**src/rtl/seq_match_window_counter.sv**
```systemverilog
// Counts match pulses over fixed windows of WINDOW enabled cycles and hands each
// window's saturated count to a consumer through a valid/ready register; a result
// that arrives while the previous one is still pending is discarded and flagged.
module seq_match_window_counter #(
    parameter int unsigned WINDOW = 8,
    parameter int unsigned CNT_W  = 4
) (
    input  logic             clk,
    input  logic             reset,
    input  logic             en,
    input  logic             match,
    output logic [CNT_W-1:0] count,
    output logic             count_val,
    input  logic             count_rdy,
    output logic             drop
);

    // Index wide enough to hold WINDOW-1 (WINDOW >= 2, so at least one bit).
    localparam int unsigned     CycW    = (WINDOW > 2) ? $clog2(WINDOW) : 1;
    localparam logic [CycW-1:0] CycLast = CycW'(WINDOW - 1);
    localparam logic [CNT_W-1:0] AccMax = '1;

    typedef enum logic [0:0] {
        StIdle,
        StCount
    } state_e;

    state_e           state_q;
    logic [CycW-1:0]  cyc_q;
    logic [CNT_W-1:0] acc_q;
    logic [CNT_W-1:0] count_q;
    logic             count_val_q;
    logic             drop_q;

    logic [CNT_W-1:0] acc_inc;
    logic             last_cyc;
    logic             win_done;
    logic             take;

    // Saturating accumulate, end-of-window detect and result-acceptance decision.
    always_comb begin
        acc_inc  = (acc_q == AccMax) ? acc_q : acc_q + CNT_W'(match);
        last_cyc = (cyc_q == CycLast);
        win_done = (state_q == StCount) && en && last_cyc;
        // The slot is free when empty or being emptied at this same edge.
        take     = win_done && (!count_val_q || count_rdy);
    end

    // Control FSM, window datapath and registered result/handshake outputs.
    always_ff @(posedge clk or negedge reset) begin
        if (!reset) begin
            state_q     <= StIdle;
            cyc_q       <= '0;
            acc_q       <= '0;
            count_q     <= '0;
            count_val_q <= 1'b0;
            drop_q      <= 1'b0;
        end else begin
            case (state_q)
                StIdle: begin
                    // match is ignored here; the first window cycle is the next one.
                    if (en) begin
                        state_q <= StCount;
                        cyc_q   <= '0;
                        acc_q   <= '0;
                    end
                end
                StCount: begin
                    if (!en) begin
                        // Partial window is abandoned; a pending result is untouched.
                        state_q <= StIdle;
                        cyc_q   <= '0;
                        acc_q   <= '0;
                    end else if (last_cyc) begin
                        // Stay in StCount so the next window starts with no gap.
                        cyc_q <= '0;
                        acc_q <= '0;
                    end else begin
                        cyc_q <= cyc_q + CycW'(1);
                        acc_q <= acc_inc;
                    end
                end
                default: begin
                    state_q <= StIdle;
                    cyc_q   <= '0;
                    acc_q   <= '0;
                end
            endcase

            if (win_done) begin
                if (take) begin
                    count_q     <= acc_inc;
                    count_val_q <= 1'b1;
                end else begin
                    drop_q <= 1'b1;
                end
            end else if (count_val_q && count_rdy) begin
                count_val_q <= 1'b0;
            end
        end
    end

    assign count     = count_q;
    assign count_val = count_val_q;
    assign drop      = drop_q;

endmodule
```
**config.mk**
```make
export PLATFORM = ihp-sg13g2
export DESIGN_NAME = seq_match_window_counter
export DESIGN_NICKNAME = d
export VERILOG_FILES = /design/src/rtl/seq_match_window_counter.sv
export SDC_FILE = /design/constraint.sdc
export NUM_CORES = 1
export LEC_CHECK = 0
export CORE_AREA = 22 22 85 88
export CTS_CLUSTER_SIZE = 6
export DETAILED_ROUTE_END_ITERATION = 12
export DIE_AREA = 0 0 107 110
export DONT_BUFFER_PORTS = 1
export SLEW_MARGIN = 20
export SYNTH_ARGS = -nofsm -noshare
export SYNTH_HDL_FRONTEND = slang
export SYNTH_SLANG_ARGS = --single-unit
```
**constraint.sdc**
```tcl
create_clock -name clk -period 1.8 [get_ports clk]
set_input_delay 0.36 -clock clk [delete_from_list [all_inputs] [get_ports clk]]
set_output_delay 0.36 -clock clk [all_outputs]
set_load 0.02 [all_outputs]
```
# Word-level counts from Yosys, hierarchy flattened
# Cells that the tools add are included.
op_classes:
  n_addsub: 2
  n_eq_ne: 4
  n_mux: 13
  n_bitwise: 2
  reduce_logical: 10
ops:
  columns: ["cell", "count"]
  rows:
  - ["4-bit two-way mux", 4]
  - ["3-bit two-way mux", 3]
  - ["4-bit one-hot mux with 2 select lines", 1]
  - ["3-bit one-hot mux with 2 select lines", 1]
  - ["2-bit AND reduction", 3]
  - ["4-bit by 1-bit adder with 4-bit output", 1]
  - ["4-bit == test (second input constant)", 1]
  - ["1-bit logical AND", 4]
  - ["1-bit two-way mux", 4]
  - ["3-bit by 1-bit adder with 3-bit output (second input constant)", 1]
  - ["3-bit == test (second input constant)", 1]
  - ["2-bit by 1-bit inequality test with 1-bit output (second input constant)", 1]
  - ["2-bit inequality test (second input constant)", 1]
  - ["1-bit NOT", 2]
  - ["2-bit nonzero test", 1]
  - ["1-bit zero test", 1]
  - ["1-bit logical OR", 1]
word_totals:
  register_bits: 14
  inputBits: 5
  word_cells: 37

# Longest topological paths before layout
logic_depth:
  ltp_word: 5
  mapped_depth: 4

# Worst setup path before layout
# No wires, ideal clock.
synth_timing:
  path_kind: "input -> register"
  from: "input port match"
  to: "register count_q[2] (netlist: count[2])"
  setup_ns: 0.122
  arrival_ns: 0.803
  t_required_ns: 1.678
  path_slack_ns: 0.875
  stages: 4
  n_path_buf: 0
  cell_sequence: "and2_1 nand4_1 and2_1 mux2_1"
synth_via:
  elab_chain_len: 2
synth_rtl:
  columns: ["item", "line", "rtl"]
  rows:
  - ["start: declaration", "11", "input logic match,"]
  - ["4-bit by 1-bit adder with 4-bit output", "42", "acc_inc = (acc_q == AccMax) ? acc_q : acc_q + CNT_W'(match);"]
  - ["4-bit two-way mux", "42", null]
  - ["end signal: assignment", "92", "count_q <= acc_inc;"]
  - ["end: declaration", "31", "logic [CNT_W-1:0] count_q;"]
# No other way between the ends.
# A chain may end at the register's enable or synchronous reset.

# Final worst setup path
layout_timing:
  from: "register cyc_q[0]"
  to: "register count_q[0] (netlist: count[0])"
layout_via:
  elab_chain_len: 4
layout_rtl:
  columns: ["item", "line", "rtl"]
  rows:
  - ["start: declaration", "29", "logic [CycW-1:0] cyc_q;"]
  - ["start signal: assignment", "79", "cyc_q <= cyc_q + CycW'(1);"]
  - ["3-bit == test (*)", "43", "last_cyc = (cyc_q == CycLast);"]
  - ["1-bit logical AND (*)", "44", "win_done = (state_q == StCount) && en && last_cyc;"]
  - ["1-bit logical AND", "46", "take = win_done && (!count_val_q || count_rdy);"]
  - ["2-bit AND reduction (no line) (*)", null, null]
# Mark *: on every way between the ends. The rest lies on a longest branch, timed or not.

==> impl_metrics.toml <==
[status]
status = "completed"

[logic_synthesis]
synthTopCellsByArea = "sg13g2_dfrbpq_1 59%, sg13g2_mux2_1 6.3%, sg13g2_a21oi_1 4.7%"
syn_inst = 63
avgSynthCellArea_um2 = 18.4
synth.lib_cells_used.distinct = 19
synth_largest_area_cell = "sg13g2_dfrbpq_1"
synth_top_area_share_pct = 59.2
ys_seq_elements = 14
postSynthNetCount = 68
most_frequently_used_cell_type_in_the_post_synthesis_netlist = "sg13g2_dfrbpq_1"
synthesis.yosys.warnings = 1
sequential_share_of_the_synthesized_area_pct = 59.2
mappedNetlistArea_um2 = 1160
netlist_top_cells_count = "14 x sg13g2_dfrbpq_1, 6 x sg13g2_a21oi_1, 6 x sg13g2_nor2_1, 5 x sg13g2_nand2_1, 5 x sg13g2_o21ai_1"
ys_dominant_reg_cell = "sg13g2_dfrbpq_1"

[hold_path]
holdPathStages = 0
min_to = "state_q"
hold_path.startpoint = "en"
hold_path_class = "input pin to flip-flop"

[placement]
dp_slack_ps = 816
placed_cell_area_um2 = 1160
globalplace.congestion = 0.464
portBuffers = 0
hpwl_um = 1270

[power]
vdd_ir_drop_max_v = 0.00105
seqPwrFrac_pct = 80.7
fin_total_pwr_uw = 531
comb_power_share_pct = 2.6
portion_of_total_power_attributed_to_the_clock_network_pct = 16.8
p_sw_share_pct = 12.9
p_switching_uw = 68.6
p_int_uw = 463
leakage_uw = 0.182
powerDensity_nw_per_um2 = 448

[die]
rows = 17
fp.dieH_um = 110
initial_core_util_pct = 28.7
fp.coreArea_um2 = 4040
floorplan.tapcells = 0
die-area_um2 = 11800
dieWidth_um = 107
floorplan.io_pins = 11

[routing]
final_antenna_net_count = 0
wl_metal3_um = 828
drc_errors = 0
postRouteWirelength_um = 1590
vias_per_cell = 6.44
metal4RoutedLength_um = 16
drt-metal2-wl_um = 742
vias = 425
wl_per_cell_um = 24.0
first_iter_violations = 16
maxUsedRoutingLayer = "Metal4"
drt_pre_antenna_iters = 4

[final_layout]
layout-area-overhead-vs-synth_pct = 2.35
post-route-util_pct = 29.4
fillCellCount = 269
final_antenna_diode_count = 0
drive_gt1_share_pct = 7.58
finalNetCount = 73
finish.instance_area_um2 = 1190

[clock_network]
postCtsSetupBuffers = 0
numCtsBuffers = 3
cts.repair.resized = 0
ctsRootBufferMaster = "sg13g2_buf_2"
clk_transition_reported_paths_ps = 70
insertion_delay_ps = 170
clock_sinks = 14
cts_max_path_buffers = 2
tritoncts = "built"
cts.htree.levels = 1
cts_hold_buffers = 0

[sta]
number_of_max_fanout_violations_in_the_final_report = 0
finalHoldViolations = 0
clock_skew_ps = 5.33
final.min_clock_period_ps = 959
fin_worst_setup_slack_ps = 841
max_slew.worst_pin.slew_ps = 274
slew_viol_final = 0
rsz0062_at_grt = "false"
totalNegativeSetupSlack_ps = 0
number_of_setup_violations_in_the_final_report = 0
timing.fmax_ghz = 1.04
slew_headroom_pct = 89.1
post-route-period-util_pct = 53.3

[global_routing]
grt.total_usage_pct = 2.15
first_global_vias = 431
number_of_antenna_violations_at_the_first_check_in_global_routing = 0
pin_count_of_the_biggest_net_entering_global_routing = 15
grt-ovfl-total = 0
first_pass_grt_wire_length_um = 2710

[setup_path]
startpoint_type = "flip-flop"
timing.setup.critical_path_class = "flip-flop to flip-flop"
timing.rr.end = "count[0]"
regToRegSetupSlack_ps = 840
critPathCaptureType = "flip-flop"
worst_r2r_startpoint = "cyc_q[0]"
r2r_cells = 3
required_ps = 1860
worst_path_max_fanout = 5
critPathArrivalTime_ps = 1020

[flow_run]
max_cap_violations = 0
-- layout make-up --
class	count	area, um^2	share of cell area (%)
clock buffers	3	27.2	2.29
inverters	4	21.8	1.83
multi-input cells	45	452	38.1
flip-flops and latches	14	686	57.8
-- layout by cell type (no fill, tap or decap), drive strengths merged --
| cell | netlist | routed |
|---|---|---|
| nand3 | 4 | 4 |
| a21o | 1 | 1 |
| nand4 | 1 | 1 |
| dfrbpq | 14 | 14 |
| xnor2 | 1 | 1 |
| a22oi | 1 | 1 |
| nor2 | 6 | 6 |
| buf | 0 | 3 |
| mux2 | 4 | 4 |
| inv | 4 | 4 |
| nand2 | 6 | 6 |
| nand2b | 3 | 3 |
| and2 | 2 | 2 |
| o21ai | 5 | 5 |
| a21oi | 6 | 6 |
| nor3 | 1 | 1 |
| xor2 | 1 | 1 |
| nor2b | 2 | 2 |
| or2 | 1 | 1 |
-- how the worst max path moves through the flow --
stage                         from       end  slack, ps
after global routing      cyc_q[1]  count[1]        790
after CTS                 cyc_q[0]  count[0]        840
final                     cyc_q[0]  count[0]        840
after detailed placement     match  count[2]        820
after global placement       match  count[2]        810
after floorplan              match  count[2]        880
-- registers in the layout, summed over array words and instances (netlist names) --
signal and cells:
count 4, count_val 1, state_q 1, acc_q 4, drop 1, cyc_q 3
-- stage by stage --
step | instances | hold WS (ps)
floorplan | 63 | 283
global placement | 63 | 300
detailed placement | 63 | 304
CTS | 66 | 201
global route | 66 | 181
finish | 66 | 208
-- worst max-delay path: stages (launching register included) --
cell and delay [ps]:
sg13g2_dfrbpq_1 250, sg13g2_nand3_1 190, sg13g2_nor3_2 220, sg13g2_mux2_1 200
-- power by group through the flow --
stage               clock network (uW)  logic, uW  registers, uW
finish                            89.2       13.6            429
detailed placement                   0       13.8            437
global route                       105       15.9            427
CTS                               92.4       13.7            428
floorplan                            0       11.2            436
global placement                     0       13.1            437
-- cells by family after synthesis --
| kind of cell | synth area share (%) |
|---|---|
| and+or+nand+nor | 19.6 |
| DFF | 59.2 |
| AOI/OAI and AO/OA | 10.6 |
| muxes | 6.26 |
| buffers and inverters | 1.88 |
| xor gates and xnor gates | 2.50 |
-- layer usage --
layer	GRT usage, %	up-vias
Metal1	-	233
Metal2	4.66	185
Metal3	3.98	7
Metal4	0	0
Metal5	0	-
Note: power is estimated with default switching activity, not from simulation.
